File: config.mk
export PLATFORM = asap7
export DESIGN_NAME = seq_det_sched_flat
export DESIGN_NICKNAME = d
export VERILOG_FILES = /design/src/rtl/seq_det_pkg.sv /design/src/rtl/seq_det_sched_if.sv /design/src/rtl/seq_det_sched_rr_arbiter.sv /design/src/rtl/seq_det_sched.sv /design/src/flat_wrapper.sv
export SDC_FILE = /design/constraint.sdc
export NUM_CORES = 1
export LEC_CHECK = 0
export BUFFER_PORTS_ARGS = -buffer_cell BUFx2_ASAP7_75t_R
export CORE_MARGIN = 1
export CORE_UTILIZATION = 40
export CORNER = TC
export CTS_CLUSTER_DIAMETER = 30
export DETAILED_ROUTE_END_ITERATION = 10
export GPL_ROUTABILITY_DRIVEN = 1
export SYNTH_ARGS = -nofsm -noshare
export SYNTH_HDL_FRONTEND = slang
export SYNTH_SLANG_ARGS = --single-unit
File: constraint.sdc
# times in ps, capacitances in fF
create_clock -name clk -period 620 [get_ports clk]
set_input_delay 155 -clock clk [delete_from_list [all_inputs] [get_ports clk]]
set_output_delay 155 -clock clk [all_outputs]
set_load 0.5 [all_outputs]
File: src/rtl/seq_det_pkg.sv
// Shared encodings and default sizes for the "110" detector scheduler.
package seq_det_pkg;

  typedef logic [2:0] state_t;

  localparam state_t ST_IDLE  = 3'd0;
  localparam state_t ST_CLEAR = 3'd1;
  localparam state_t ST_SHIFT = 3'd2;
  localparam state_t ST_DRAIN = 3'd3;
  localparam state_t ST_RESP  = 3'd4;

  localparam int DEF_NUM_REQ = 2;
  localparam int DEF_FRAME_W = 8;
  localparam int DEF_CNT_W   = 4;

endpackage

File: src/rtl/seq_det_sched_if.sv
// Requester/response bus between frame requesters and the detector scheduler.
interface seq_det_sched_if
  import seq_det_pkg::*;
#(
  parameter int NUM_REQ = DEF_NUM_REQ,
  parameter int FRAME_W = DEF_FRAME_W,
  parameter int CNT_W   = DEF_CNT_W,
  parameter int ID_W    = (NUM_REQ > 1) ? $clog2(NUM_REQ) : 1
);

  logic [NUM_REQ-1:0]         req_valid;
  logic [NUM_REQ*FRAME_W-1:0] req_data;
  logic [NUM_REQ-1:0]         req_ready;
  logic                       rsp_valid;
  logic                       rsp_ready;
  logic [ID_W-1:0]            rsp_id;
  logic [CNT_W-1:0]           rsp_count;

  modport master (
    output req_valid, req_data, rsp_ready,
    input  req_ready, rsp_valid, rsp_id, rsp_count
  );

  modport slave (
    input  req_valid, req_data, rsp_ready,
    output req_ready, rsp_valid, rsp_id, rsp_count
  );

endinterface

File: src/rtl/seq_det_sched_rr_arbiter.sv
// Combinational round-robin arbiter; search starts just above last_grant.
module rr_arbiter #(
  parameter int NUM_REQ = 2,
  parameter int ID_W    = 1
) (
  input  logic [NUM_REQ-1:0] req,
  input  logic [ID_W-1:0]    last_grant,
  output logic [NUM_REQ-1:0] gnt,
  output logic [ID_W-1:0]    gnt_idx,
  output logic               gnt_any
);

  // Two passes: indices above the pointer first, then wrap from index 0.
  always_comb begin
    gnt_idx = '0;
    gnt_any = 1'b0;
    for (int i = 0; i < NUM_REQ; i++) begin
      if (!gnt_any && req[i] && (ID_W'(i) > last_grant)) begin
        gnt_any = 1'b1;
        gnt_idx = ID_W'(i);
      end
    end
    for (int i = 0; i < NUM_REQ; i++) begin
      if (!gnt_any && req[i]) begin
        gnt_any = 1'b1;
        gnt_idx = ID_W'(i);
      end
    end
  end

  // One-hot form of the winning index.
  always_comb begin
    gnt = '0;
    for (int i = 0; i < NUM_REQ; i++) begin
      gnt[i] = gnt_any && (gnt_idx == ID_W'(i));
    end
  end

endmodule

File: src/rtl/seq_det_sched.sv
// Shares one external "110" detector among NUM_REQ frame requesters.
//
// state | meaning
// IDLE  | arbitrate, accept one frame from the round-robin winner
// CLEAR | det_rst high for one cycle so no pattern spans two frames
// SHIFT | FRAME_W cycles serialising the frame MSB-first into the detector
// DRAIN | one zero bit so the hit caused by the last frame bit is counted
// RESP  | hold id/count until rsp_ready
module seq_det_sched
  import seq_det_pkg::*;
#(
  parameter int NUM_REQ = DEF_NUM_REQ,
  parameter int FRAME_W = DEF_FRAME_W,
  parameter int CNT_W   = DEF_CNT_W,
  parameter int ID_W    = (NUM_REQ > 1) ? $clog2(NUM_REQ) : 1
) (
  input  logic           clk,
  input  logic           rst_n,
  seq_det_sched_if.slave bus,
  output logic           det_rst,
  output logic           det_bit,
  input  logic           det_hit
);

  localparam int BIT_W = $clog2(FRAME_W);

  state_t             state_q, state_d;
  logic [FRAME_W-1:0] sreg_q, sreg_d;
  logic [BIT_W-1:0]   idx_q, idx_d;
  logic [ID_W-1:0]    id_q, id_d;
  logic [ID_W-1:0]    last_q, last_d;
  logic [CNT_W-1:0]   cnt_q, cnt_d;

  logic [NUM_REQ-1:0] gnt;
  logic [ID_W-1:0]    gnt_idx;
  logic               gnt_any;
  logic [FRAME_W-1:0] gnt_frame;

  rr_arbiter #(
    .NUM_REQ (NUM_REQ),
    .ID_W    (ID_W)
  ) u_arb (
    .req        (bus.req_valid),
    .last_grant (last_q),
    .gnt        (gnt),
    .gnt_idx    (gnt_idx),
    .gnt_any    (gnt_any)
  );

  // Select the frame belonging to the current winner.
  always_comb begin
    gnt_frame = '0;
    for (int i = 0; i < NUM_REQ; i++) begin
      if (gnt[i]) gnt_frame = bus.req_data[i*FRAME_W +: FRAME_W];
    end
  end

  // Next-state, shift register, bit index and saturating hit counter.
  always_comb begin
    state_d = state_q;
    sreg_d  = sreg_q;
    idx_d   = idx_q;
    id_d    = id_q;
    last_d  = last_q;
    cnt_d   = cnt_q;
    case (state_q)
      ST_IDLE: begin
        if (gnt_any) begin
          sreg_d  = gnt_frame;
          id_d    = gnt_idx;
          last_d  = gnt_idx;
          cnt_d   = '0;
          state_d = ST_CLEAR;
        end
      end
      ST_CLEAR: begin
        idx_d   = '0;
        state_d = ST_SHIFT;
      end
      ST_SHIFT: begin
        sreg_d = {sreg_q[FRAME_W-2:0], 1'b0};
        if (idx_q == BIT_W'(FRAME_W - 1)) state_d = ST_DRAIN;
        else                              idx_d   = idx_q + BIT_W'(1);
      end
      ST_DRAIN: state_d = ST_RESP;
      ST_RESP:  if (bus.rsp_ready) state_d = ST_IDLE;
      default:  state_d = ST_IDLE;
    endcase
    // det_hit lags det_bit by one cycle, so SHIFT and DRAIN cover every frame bit.
    if ((state_q == ST_SHIFT || state_q == ST_DRAIN) && det_hit && (cnt_q != '1)) begin
      cnt_d = cnt_q + CNT_W'(1);
    end
  end

  // State registers with synchronous active-low reset; requester 0 wins first.
  always_ff @(posedge clk) begin
    if (!rst_n) begin
      state_q <= ST_IDLE;
      sreg_q  <= '0;
      idx_q   <= '0;
      id_q    <= '0;
      last_q  <= ID_W'(NUM_REQ - 1);
      cnt_q   <= '0;
    end else begin
      state_q <= state_d;
      sreg_q  <= sreg_d;
      idx_q   <= idx_d;
      id_q    <= id_d;
      last_q  <= last_d;
      cnt_q   <= cnt_d;
    end
  end

  assign bus.req_ready = {NUM_REQ{rst_n && (state_q == ST_IDLE)}} & gnt;
  assign bus.rsp_valid = (state_q == ST_RESP);
  assign bus.rsp_id    = id_q;
  assign bus.rsp_count = cnt_q;
  assign det_rst       = !rst_n || (state_q == ST_CLEAR);
  assign det_bit       = (state_q == ST_SHIFT) ? sreg_q[FRAME_W-1] : 1'b0;

endmodule

File: src/flat_wrapper.sv
// flat-port wrapper written by rule: the top's interface ports become plain ports
module seq_det_sched_flat import seq_det_pkg::*;
#(
  parameter int NUM_REQ = DEF_NUM_REQ,
  parameter int FRAME_W = DEF_FRAME_W,
  parameter int CNT_W   = DEF_CNT_W,
  parameter int ID_W    = (NUM_REQ > 1) ? $clog2(NUM_REQ) : 1
)
  (clk, rst_n, det_rst, det_bit, det_hit, bus_req_valid, bus_req_data, bus_rsp_ready, bus_req_ready, bus_rsp_valid, bus_rsp_id, bus_rsp_count);
  seq_det_sched_if #(.NUM_REQ(NUM_REQ), .FRAME_W(FRAME_W), .CNT_W(CNT_W), .ID_W(ID_W)) bus_i ();
  input  logic clk;
  input  logic rst_n;
  output logic det_rst;
  output logic det_bit;
  input  logic det_hit;
  input wire logic [$bits(bus_i.req_valid)-1:0] bus_req_valid;
  input wire logic [$bits(bus_i.req_data)-1:0] bus_req_data;
  input wire logic [$bits(bus_i.rsp_ready)-1:0] bus_rsp_ready;
  output wire logic [$bits(bus_i.req_ready)-1:0] bus_req_ready;
  output wire logic [$bits(bus_i.rsp_valid)-1:0] bus_rsp_valid;
  output wire logic [$bits(bus_i.rsp_id)-1:0] bus_rsp_id;
  output wire logic [$bits(bus_i.rsp_count)-1:0] bus_rsp_count;
  assign bus_i.req_valid = bus_req_valid;
  assign bus_i.req_data = bus_req_data;
  assign bus_i.rsp_ready = bus_rsp_ready;
  assign bus_req_ready = bus_i.req_ready;
  assign bus_rsp_valid = bus_i.rsp_valid;
  assign bus_rsp_id = bus_i.rsp_id;
  assign bus_rsp_count = bus_i.rsp_count;
  seq_det_sched #(.NUM_REQ(NUM_REQ), .FRAME_W(FRAME_W), .CNT_W(CNT_W), .ID_W(ID_W)) u_core (.clk(clk), .rst_n(rst_n), .bus(bus_i), .det_rst(det_rst), .det_bit(det_bit), .det_hit(det_hit));
endmodule
==> results of run 1 <==
## final cells by class
| type | count | area share [%] |
|---|---|---|
| Clock buffer | 4 | 1.72 |
| Inverter | 19 | 4.27 |
| Multi-Input combinational cell | 82 | 45.5 |
| Sequential cell | 20 | 30.0 |
| Tap cell | 46 | 6.89 |
| Timing Repair Buffer | 31 | 11.6 |
## synthesized netlist by cell type, types with 3 or more instances
master	n	share of area, %
OR2x2_ASAP7_75t_R	3	1.6
AND3x1_ASAP7_75t_R	6	3.3
INVx1_ASAP7_75t_R	19	5.1
DFFHQNx1_ASAP7_75t_R	20	36
NOR2x1_ASAP7_75t_R	7	3.8
AO21x1_ASAP7_75t_R	3	1.6
AOI21x1_ASAP7_75t_R	4	2.9
AND2x2_ASAP7_75t_R	7	3.8
AOI211x1_ASAP7_75t_R	3	3.3
AO221x1_ASAP7_75t_R	3	2.7
OA21x2_ASAP7_75t_R	10	6.3
OR3x1_ASAP7_75t_R	10	5.4
AO32x1_ASAP7_75t_R	9	6.5
AO221x2_ASAP7_75t_R	4	4.0
OA211x2_ASAP7_75t_R	3	2.2
## flip-flops by register name, indices dropped and copies added (netlist names)
register              count
u_core.bus.rsp_count      4
u_core.bus.rsp_id         1
u_core.idx_q              3
u_core.last_q             1
u_core.sreg_q             8
u_core.state_q            3
## per-stage QoR
step / instances / worst slack [ps]
2_1_floorplan: 127 / 243
3_3_place_gp: 198 / 188
3_5_place_dp: 198 / 186
6_report: 202 / 183
4_1_cts: 202 / 181
5_1_grt: 202 / 173
## worst register-to-register path: stages, from the launching register on
cell and delay [ps]:
DFFHQNx1_ASAP7_75t_R 113, AND3x1_ASAP7_75t_R 47, OA21x2_ASAP7_75t_R 38, AO32x1_ASAP7_75t_R 28, OA21x2_ASAP7_75t_R 21
## routing by layer
metal / vias to the layer above / part of all wire, % / track usage (%)
M1: 517 / - / -
M2: 646 / 40 / 11.6
M3: 63 / 45 / 10.9
M4: 18 / 8.9 / 2.18
M5: 0 / 5.6 / 2.73
M6: 0 / 0 / 0
M7: - / 0 / 0
## cells by family after synthesis
| family | count (synthesis) | synth area share (%) |
|---|---|---|
| AND/OR/NAND/NOR | 41 | 23.8 |
| AO/OA/AOI/OAI | 40 | 30.2 |
| buffers and inverters | 25 | 8.94 |
| flip-flops | 20 | 36.1 |
| XOR/XNOR | 1 | 0.994 |
## power by group
group	leakage, nW	internal, mW	switching (mW)
Combinational	11.3	0.0127	0.0119
Sequential	4.45	0.0435	0.00360
Clock	0.341	0.00795	0.0117
## path summary, 6_finish.rpt
check,start,to,slack (ps),cells after the start
worst min-delay path,u_core.sreg_q[4]$_SDFFE_PN0P_,u_core.sreg_q[4]$_SDFFE_PN0P_,63,2
worst max-delay path,u_core.state_q[1]$_SDFFE_PN0P_,bus_req_ready[1],183,4
worst max register to register,u_core.state_q[1]$_SDFFE_PN0P_,u_core.sreg_q[0]$_SDFFE_PN0P_,362,4
worst min register to register,u_core.sreg_q[4]$_SDFFE_PN0P_,u_core.sreg_q[4]$_SDFFE_PN0P_,63,2
==> metrics.txt, run 1 <==
Seq/Total Area, Yosys=36.1%; normalized max-slew margin=57.6%; count of clock tree sinks=20; sort of element at the end of the critical path=output pin; cts hold-fix bufs=0; share of flip-flops with an asynchronous set or reset=0%; area added between synthesis and finish=20.6%; Post-Synthesis Cell Area=16.1 sq um; number of iterations in the first detailed-routing pass=3; detailed placement HPWL=234 um; length of routed M3 wiring=137 um; minimum clock period=437 ps; total chip power=91.3 uW; critical-path maximum fanout=17; Clock Pin Slew Worst Setup and Hold Paths=34 ps; insertion delay to the later sink of the worst-skew pair=46 ps; Layout Utilization=49.6%; total die area=69.8 sq um; total global routing track utilization=5.58%; Cells after Synth=127; H-tree Lvls=1; max-cap violations=0; layout cell share with drive strength beyond 1=43.6%; initial cell density of the core=41.1%; Chip Height=8.35 um; most common cell after layout, fill and taps aside=BUFx2_ASAP7_75t_R; unique cell type count in the Yosys netlist=26; syn nets=149; width of the die=8.35 um; CP top delay family=flip-flops; synthesized area per cell=0.127 sq um; number of cells upsized or downsized after cts=0; placed standard-cell area=19.1 sq um; Power Density=4690 mW/mm^2; main flop type after synthesis=DFFHQNx1_ASAP7_75t_R; worst hold path type=register to register; slowest CP cell=DFFHQNx1_ASAP7_75t_R; cell at the root of the clock tree=BUFx2_ASAP7_75t_R; Layout fillers=213; M2 WL=121 um; total congestion overflow after global routing=0; data required time at the worst endpoint=465 ps; run status=finished clean; worst hold margin=62.8 ps; Leak=16.0 nW; maximum resistive drop on vdd=1130 uV; CTS Buf Count=3; Slew Viols, Final=0; global-route wire length before repair=497 um; clock tree from TritonCTS=built; number of design-rule violations left by the first detailed-router iteration=29; IO buf count=31; count of pins on the block boundary=32; yosys synthesis warning count=1; Routed WL=303 um; Max Clock Skew=3.63 ps; Buf/Inv on CP=1; Critical Path AT=282 ps; area inside the core boundary=39.2 sq um; slew at the pin closest to its max-slew limit=136 ps; via count of the first global-routing pass=1247; average routed wire per standard cell=1.50 um; number of post-CTS setup repair buffers=0; number of DRC violations after detailed routing=0; via count normalized by instance count=6.16; Fin Setup TNS=0 ps; flip-flop and latch count after synthesis=20; Clock Tree Buf Depth=2; commonest cells after routing, fill and taps aside=34 x BUFx2_ASAP7_75t_R, 20 x DFFHQNx1_ASAP7_75t_R, 19 x INVx1_ASAP7_75t_R, 10 x OA21x2_ASAP7_75t_R, 10 x OR3x1_ASAP7_75t_R; total of endpoints with negative setup slack in the final report=0; Layout Cell Area excl Fill=19.5 sq um; total length of routed M4 wires=27 um; fin crit share=70.4%; number of routed nets with antenna violations=0; unrepaired setup endpoints after global routing=false; maximum number of pins on one net before global-route repair=18; net total in the final layout=179; slowest cell delay on critical path=108 ps; Highest Clock Rate=2290 MHz; hold violation count in the final report=0; antenna fix cells=0; kind of launch point of the worst setup path=register; sequential cell area=5.83 sq um; Routability Congestion=0.487; via count of the routed design=1244; critical path type=register to output pin; area of combinational cells with multiple inputs=8.86 sq um; placement row count=23; sequence of cells on the critical path=AND3x1 -> OA211x2 -> AND2x2 -> BUFx2
No activity file was read; power rests on OpenSTA's default activity.
==> inputs of run 2 (changes only) <==
- ABC_AREA: default -> 1
- clock period: 620 -> 420 ps (I/O delays scaled with it)
==> run 2 against run 1 <==
Against the previous run:
- sequential power up 66%
- sequential share of layout area shrank 4.2 points
- die area up 15%
- first-iteration DRC count decreased by 45%
- non-clock buffer count increased by 1
- sequential cell count unchanged
- setup slack got worse by 140 ps
- total power is 88% higher
- clock-buffer cell count unchanged
==> metrics.txt, run 2 <==
Clock Tree Buf Depth=2 (unchanged); H-tree Lvls=1 (unchanged); most common cell after layout, fill and taps aside=BUFx2_ASAP7_75t_R (unchanged); worst hold path type=register to register (unchanged); unrepaired setup endpoints after global routing=false (unchanged); placed standard-cell area=22.3 sq um (was 19.1 sq um); total global routing track utilization=5.68% (was 5.58%); area added between synthesis and finish=16.7% (was 20.6%); syn nets=184 (was 149); share of flip-flops with an asynchronous set or reset=0% (unchanged); Seq/Total Area, Yosys=30.1% (was 36.1%); number of design-rule violations left by the first detailed-router iteration=16 (was 29); insertion delay to the later sink of the worst-skew pair=47 ps (was 46 ps); worst hold margin=64.3 ps (was 62.8 ps); sequence of cells on the critical path=NAND2x2 -> NOR2x2 -> INVx3 -> NOR2x1 -> BUFx2 (was AND3x1 -> OA211x2 -> AND2x2 -> BUFx2); run status=finished clean (unchanged); clock tree from TritonCTS=built (unchanged); GR Layer Usage M3=10.7% (was 10.9%); Fin Setup TNS=0 ps (unchanged); slowest cell delay on critical path=86 ps (was 108 ps); count of pins on the block boundary=32 (unchanged); Global Route M2 Usage=12.7% (was 11.6%); Clock Pin Slew Worst Setup and Hold Paths=35 ps (was 34 ps); Cells after Synth=162 (was 127); total of endpoints with negative setup slack in the final report=0 (unchanged); slew at the pin closest to its max-slew limit=101 ps (was 136 ps); number of DRC violations after detailed routing=0 (unchanged); flip-flop and latch count after synthesis=20 (unchanged); initial cell density of the core=41.6% (was 41.1%); via count normalized by instance count=5.75 (was 6.16); cell at the root of the clock tree=BUFx2_ASAP7_75t_R (unchanged); synthesized area per cell=0.120 sq um (was 0.127 sq um); average routed wire per standard cell=1.40 um (was 1.50 um); slowest CP cell=DFFHQNx1_ASAP7_75t_R (unchanged); data required time at the worst endpoint=315 ps (was 465 ps); global-route wire length before repair=589 um (was 497 um); critical-path maximum fanout=18 (was 17); Hold Crit Depth=2 (unchanged); Worst Reg2Reg Path Length in Cells=5 (was 4); ranking of synthesized cells by area=DFFHQNx1_ASAP7_75t_R 30%, AOI21x1_ASAP7_75t_R 10%, NOR2x1_ASAP7_75t_R 8.1% (was DFFHQNx1_ASAP7_75t_R 36%, AO32x1_ASAP7_75t_R 6.5%, OA21x2_ASAP7_75t_R 6.3%); Hold Path Origin=u_core.sreg_q[1]$_SDFFE_PN0P_ (was u_core.sreg_q[4]$_SDFFE_PN0P_); biggest area consumer among synthesized cells=DFFHQNx1_ASAP7_75t_R (unchanged); gr busiest metal=M2 (unchanged); number of routed nets with antenna violations=0 (unchanged); Leak=17.7 nW (was 16.0 nW); number of flip-flops under the largest register name=8 (unchanged); Max Clock Skew=3.99 ps (was 3.63 ps); area inside the core boundary=46.7 sq um (was 39.2 sq um); share of Yosys cell area claimed by the top area cell type=30.1% (was 36.1%); fin crit share=90.8%; Chip Height=8.96 um (was 8.35 um); total congestion overflow after global routing=0 (unchanged); unique cell type count in the Yosys netlist=27 (was 26); Highest Clock Rate=2620 MHz; minimum setup slack among reg-to-reg paths=177 ps (was 362 ps); antenna fix cells=0 (unchanged); Critical Path AT=276 ps (was 282 ps); end of the worst register-to-register path=u_core.sreg_q[7]$_SDFFE_PN0P_ (was u_core.sreg_q[0]$_SDFFE_PN0P_); number of post-CTS setup repair buffers=0 (unchanged); via count of the first global-routing pass=1408 (was 1247); maximum resistive drop on vdd=1700 uV (was 1130 uV); placement row count=25 (was 23); detailed placement HPWL=274 um (was 234 um); via count of the routed design=1381 (was 1244); Buf/Inv on CP=2 (was 1); sort of element at the end of the critical path=output pin (unchanged); Min-Delay Endpoint=u_core.sreg_q[1]$_SDFFE_PN0P_ (was u_core.sreg_q[4]$_SDFFE_PN0P_); instance count on the critical path=5 (was 4); width of the die=8.96 um (was 8.35 um); top post-synthesis cells by count=23 x INVx1_ASAP7_75t_R, 20 x DFFHQNx1_ASAP7_75t_R, 18 x NOR2x1_ASAP7_75t_R (was 20 x DFFHQNx1_ASAP7_75t_R, 19 x INVx1_ASAP7_75t_R, 10 x OA21x2_ASAP7_75t_R, 10 x OR3x1_ASAP7_75t_R, 9 x AO32x1_ASAP7_75t_R); layout cell share with drive strength beyond 1=33.2% (was 43.6%); launch point of the worst reg-to-reg path=u_core.state_q[2]$_SDFFE_PN0P_ (was u_core.state_q[1]$_SDFFE_PN0P_); CTS Buf Count=3 (unchanged); number of cells upsized or downsized after cts=0 (unchanged); commonest cells after routing, fill and taps aside=34 x BUFx2_ASAP7_75t_R, 23 x INVx1_ASAP7_75t_R, 20 x DFFHQNx1_ASAP7_75t_R, 18 x NOR2x1_ASAP7_75t_R, 17 x AOI21x1_ASAP7_75t_R (was 34 x BUFx2_ASAP7_75t_R, 20 x DFFHQNx1_ASAP7_75t_R, 19 x INVx1_ASAP7_75t_R, 10 x OA21x2_ASAP7_75t_R, 10 x OR3x1_ASAP7_75t_R); hold violation count in the final report=0 (unchanged); normalized max-slew margin=68.5% (was 57.6%); Power Density=7590 mW/mm^2 (was 4690 mW/mm^2); Slew Viols, Final=0 (unchanged); Layout Cell Area excl Fill=22.6 sq um (was 19.5 sq um); minimum clock period=381 ps; Routed WL=335 um (was 303 um); total die area=80.3 sq um (was 69.8 sq um); critical path type=register to output pin (unchanged); number of iterations in the first detailed-routing pass=2 (was 3); Post-Synthesis Cell Area=19.4 sq um (was 16.1 sq um); IO buf count=31 (unchanged); CP top delay family=flip-flops (unchanged); number of standard cells in the layout, taps in and fillers out=240 (was 202); main flop type after synthesis=DFFHQNx1_ASAP7_75t_R (unchanged); number of placed instances, taps included=236 (was 198); maximum number of pins on one net before global-route repair=19 (was 18); Routability Congestion=0.486 (was 0.487); critical path startpoint=u_core.state_q[2]$_SDFFE_PN0P_ (was u_core.state_q[1]$_SDFFE_PN0P_); count of clock tree sinks=20 (unchanged); max-cap violations=0 (unchanged); net total in the final layout=213 (was 179); Most flops, register=u_core.sreg_q (unchanged); M4 Usage GRT=2.41% (was 2.18%); kind of launch point of the worst setup path=register (unchanged); yosys synthesis warning count=1 (unchanged); most instantiated library cell after synthesis=INVx1_ASAP7_75t_R (was DFFHQNx1_ASAP7_75t_R); cts hold-fix bufs=0 (unchanged)
## run 2: cell count changes after synthesis, sizes merged, moves of 9 or more
cell,delta
AO21,+9
AO32,-9
NOR2,+11
AOI21,+13
NAND2,+9
## run 2: layout make-up
cell class                 count  area, sq um
clock buffer                   4        0.335
fill                         251         24.0
inverter                      27         1.28
multi-input combinational    107         11.4
sequential                    20         5.83
tap                           50         1.46
timing repair buffer          32         2.35
## run 2: cell families after synthesis
| family | count (synthesis) | synth area share [%] |
|---|---|---|
| AND/OR/NAND/NOR | 50 | 25.8 |
| flip-flops | 20 | 30.1 |
| buffers and inverters | 35 | 11.3 |
| AO/OA/AOI/OAI | 57 | 32.9 |
## run 2: worst max path at each step
stage                       end
2_1_floorplan  bus_req_ready[0]
3_3_place_gp   bus_req_ready[1]
3_5_place_dp   bus_req_ready[1]
4_1_cts                 det_bit
5_1_grt                 det_bit
6_report                det_bit
## run 2: tightest hold or removal path: cells and delay by family, from the launching register on
| family | cells | cell delay, ps |
|---|---|---|
| flops | 1 | 55 |
| compound gates | 2 | 29 |
## run 2: per-stage QoR
step           power [mW]  worst slack (ps)  util (%)
6_report            0.172              38.8      48.5
5_1_grt             0.179              24.3      48.5
4_1_cts             0.173              38.0      48.5
3_5_place_dp        0.146              78.9      47.8
3_3_place_gp        0.145              82.4      47.8
2_1_floorplan       0.139               102         -
## run 2: report_power, final
group | leakage [nW] | switching, mW | internal [mW]
clock network | 0.341 | 0.0176 | 0.0117
registers | 4.47 | 0.00961 | 0.0686
logic | 12.9 | 0.0367 | 0.0274
total | 17.7 | 0.0640 | 0.108
## run 2: metal layers
metal  wire, um  vias to the layer above
M7            0                        -
M6            0                        0
M5           14                        0
M4           24                       18
M3          153                       51
M2          143                      724
M1            -                      588
==> inputs of run 3 (changes only) <==
- ABC_AREA: 1 -> default
==> run 3 against run 2 <==
Against the previous run:
- design area down 14%
- setup slack better by 8.7 ps
- clock skew down 0.12 ps
- die area down 13%
- non-clock buffer count unchanged
- sequential power down 12%
- sequential share of layout area up 4.1 points
- via count down 7.0%
- critical path depth down 1
- total power down 21%
- critical endpoint unchanged
- largest cell class unchanged
==> metrics.txt, run 3 (synthesis results as in run 1) <==
kind of launch point of the worst setup path=register (unchanged); critical-path maximum fanout=14 (was 18); commonest cells after routing, fill and taps aside=34 x BUFx2_ASAP7_75t_R, 20 x DFFHQNx1_ASAP7_75t_R, 19 x INVx1_ASAP7_75t_R, 10 x OA21x2_ASAP7_75t_R, 10 x OR3x1_ASAP7_75t_R (was 34 x BUFx2_ASAP7_75t_R, 23 x INVx1_ASAP7_75t_R, 20 x DFFHQNx1_ASAP7_75t_R, 18 x NOR2x1_ASAP7_75t_R, 17 x AOI21x1_ASAP7_75t_R); Clock Pin Slew Worst Setup and Hold Paths=36 ps (was 35 ps); Routed WL=331 um (was 335 um); total die area=69.8 sq um (was 80.3 sq um); detailed placement HPWL=247 um (was 274 um); cell at the root of the clock tree=BUFx2_ASAP7_75t_R (unchanged); Highest Clock Rate=2680 MHz (was 2620 MHz); number of cells upsized or downsized after cts=0 (unchanged); Routability Congestion=0.472 (was 0.486); combinational power share=27.7% (was 37.4%); fin crit share=88.7% (was 90.8%); Hold Path Origin=u_core.sreg_q[4]$_SDFFE_PN0P_ (was u_core.sreg_q[1]$_SDFFE_PN0P_); via count normalized by instance count=6.33 (was 5.75); insertion delay to the later sink of the worst-skew pair=47 ps (about the same); IO buf count=31 (unchanged); end of the worst register-to-register path=u_core.bus.rsp_count[1]$_SDFFE_PN0P_ (was u_core.sreg_q[7]$_SDFFE_PN0P_); number of DRC violations after detailed routing=0 (unchanged); net total in the final layout=180 (was 213); total congestion overflow after global routing=0 (unchanged); max-cap violations=0 (unchanged); average routed wire per standard cell=1.63 um (was 1.40 um); count of clock tree sinks=20 (unchanged); Clock Tree Buf Depth=2 (unchanged); worst hold path type=register to register (unchanged); slowest CP cell=DFFHQNx1_ASAP7_75t_R (unchanged); via count of the routed design=1284 (was 1381); launch point of the worst reg-to-reg path=u_core.state_q[1]$_SDFFE_PN0P_ (was u_core.state_q[2]$_SDFFE_PN0P_); Reg power frac=50.5% (was 45.5%); CTS Buf Count=3 (unchanged); worst hold margin=62.1 ps (was 64.3 ps); cts hold-fix bufs=0 (unchanged); Critical Path AT=267 ps (was 276 ps); placement row count=23 (was 25); global-route wire length before repair=523 um (was 589 um); Most flops, register=u_core.sreg_q (unchanged); Hold Crit Depth=2 (unchanged); number of post-CTS setup repair buffers=0 (unchanged); run status=finished clean (unchanged); count of pins on the block boundary=32 (unchanged); number of routed nets with antenna violations=0 (unchanged); sw frac=30.3% (was 37.2%); critical path type=register to output pin (unchanged); Slew Viols, Final=0 (unchanged); Worst Reg2Reg Path Length in Cells=5 (unchanged); Max Clock Skew=3.87 ps (was 3.99 ps); most common cell after layout, fill and taps aside=BUFx2_ASAP7_75t_R (unchanged); Power Density=6980 mW/mm^2 (was 7590 mW/mm^2); number of flip-flops under the largest register name=8 (unchanged); slowest cell delay on critical path=85 ps (was 86 ps); number of design-rule violations left by the first detailed-router iteration=30 (was 16); final worst slack=47.5 ps (was 38.8 ps); Place WS=84.9 ps (was 78.9 ps); clock tree from TritonCTS=built (unchanged); total chip power=136 uW (was 172 uW); unrepaired setup endpoints after global routing=false (unchanged); maximum number of pins on one net before global-route repair=16 (was 19); antenna fix cells=0 (unchanged); total of endpoints with negative setup slack in the final report=0 (unchanged); sw power=41.4 uW (was 64.0 uW); area added between synthesis and finish=21.1% (was 16.7%); internal power summed over all cells=95.0 uW (was 108 uW); Leak=16.2 nW (was 17.7 nW); initial cell density of the core=41.1% (was 41.6%); total global routing track utilization=5.97% (was 5.68%); data required time at the worst endpoint=315 ps (about the same); Chip Height=8.35 um (was 8.96 um); Min-Delay Endpoint=u_core.sreg_q[4]$_SDFFE_PN0P_ (was u_core.sreg_q[1]$_SDFFE_PN0P_); width of the die=8.35 um (was 8.96 um); normalized max-slew margin=73.2% (was 68.5%); minimum setup slack among reg-to-reg paths=165 ps (was 177 ps); area inside the core boundary=39.2 sq um (was 46.7 sq um); layout cell share with drive strength beyond 1=43.9% (was 33.2%); Layout Utilization=49.8% (was 48.5%); maximum resistive drop on vdd=1770 uV (was 1700 uV); minimum clock period=372 ps (was 381 ps); sort of element at the end of the critical path=output pin (unchanged); slew at the pin closest to its max-slew limit=85.8 ps (was 101 ps); H-tree Lvls=1 (unchanged); sequence of cells on the critical path=NAND2x2 -> NOR2x2 -> AND2x2 -> BUFx2 (was NAND2x2 -> NOR2x2 -> INVx3 -> NOR2x1 -> BUFx2); via count of the first global-routing pass=1259 (was 1408); number of iterations in the first detailed-routing pass=4 (was 2); proportion of power drawn by the clock network=21.9% (was 17.1%); hold violation count in the final report=0 (unchanged); Fin Setup TNS=0 ps (unchanged)
==> run 3: critical path: cells and delay by family, from the launching register on <==
kind                   cells  cell delay [ps]
flip-flops                 1               85
AND/OR/NAND/NOR            3              116
buffers and inverters      1               18
==> run 3: worst max path at each step <==
stage / from / to / cells past startpoint
detailed placement: rst_n / det_rst / 4
floorplan: bus_req_valid[0] / bus_req_ready[1] / 3
CTS: u_core.state_q[2]$_SDFFE_PN0P_ / det_bit / 4
finish: u_core.state_q[2]$_SDFFE_PN0P_ / det_bit / 4
global route: u_core.state_q[2]$_SDFFE_PN0P_ / det_bit / 4
global placement: rst_n / det_rst / 4
==> run 3: per-stage QoR <==
step / cell area (sq um) / cells
detailed placement: 19.2 / 199
finish: 19.6 / 203
CTS: 19.6 / 203
global placement: 19.2 / 199
floorplan: 16.1 / 127
global route: 19.6 / 203
==> run 3: area by class of cell <==
cell class / count / area (sq um)
well taps: 46 / 1.34
repair buffers: 32 / 2.35
fillers: 233 / 19.7
inverters: 19 / 0.831
flip-flops and latches: 20 / 5.83
multi-input cells: 82 / 8.86
clock buffers: 4 / 0.335
==> run 3: power by group through the flow <==
stage	logic, mW	clock network (mW)	registers [mW]
3_3_place_gp	0.0375	0	0.0713
6_report	0.0377	0.0298	0.0688
4_1_cts	0.0378	0.0307	0.0688
2_1_floorplan	0.0326	0	0.0698
5_1_grt	0.0398	0.0317	0.0691
3_5_place_dp	0.0377	0	0.0714
==> run 3: per-layer routing <==
layer / share of wire, % / global-route usage, % / wire length, um
M2: 40 / 12.6 / 132
M4: 8.5 / 2.18 / 28
M5: 6.0 / 3.18 / 20
M6: 0 / 0 / 0
M3: 45 / 11.4 / 150
M7: 0 / 0 / 0
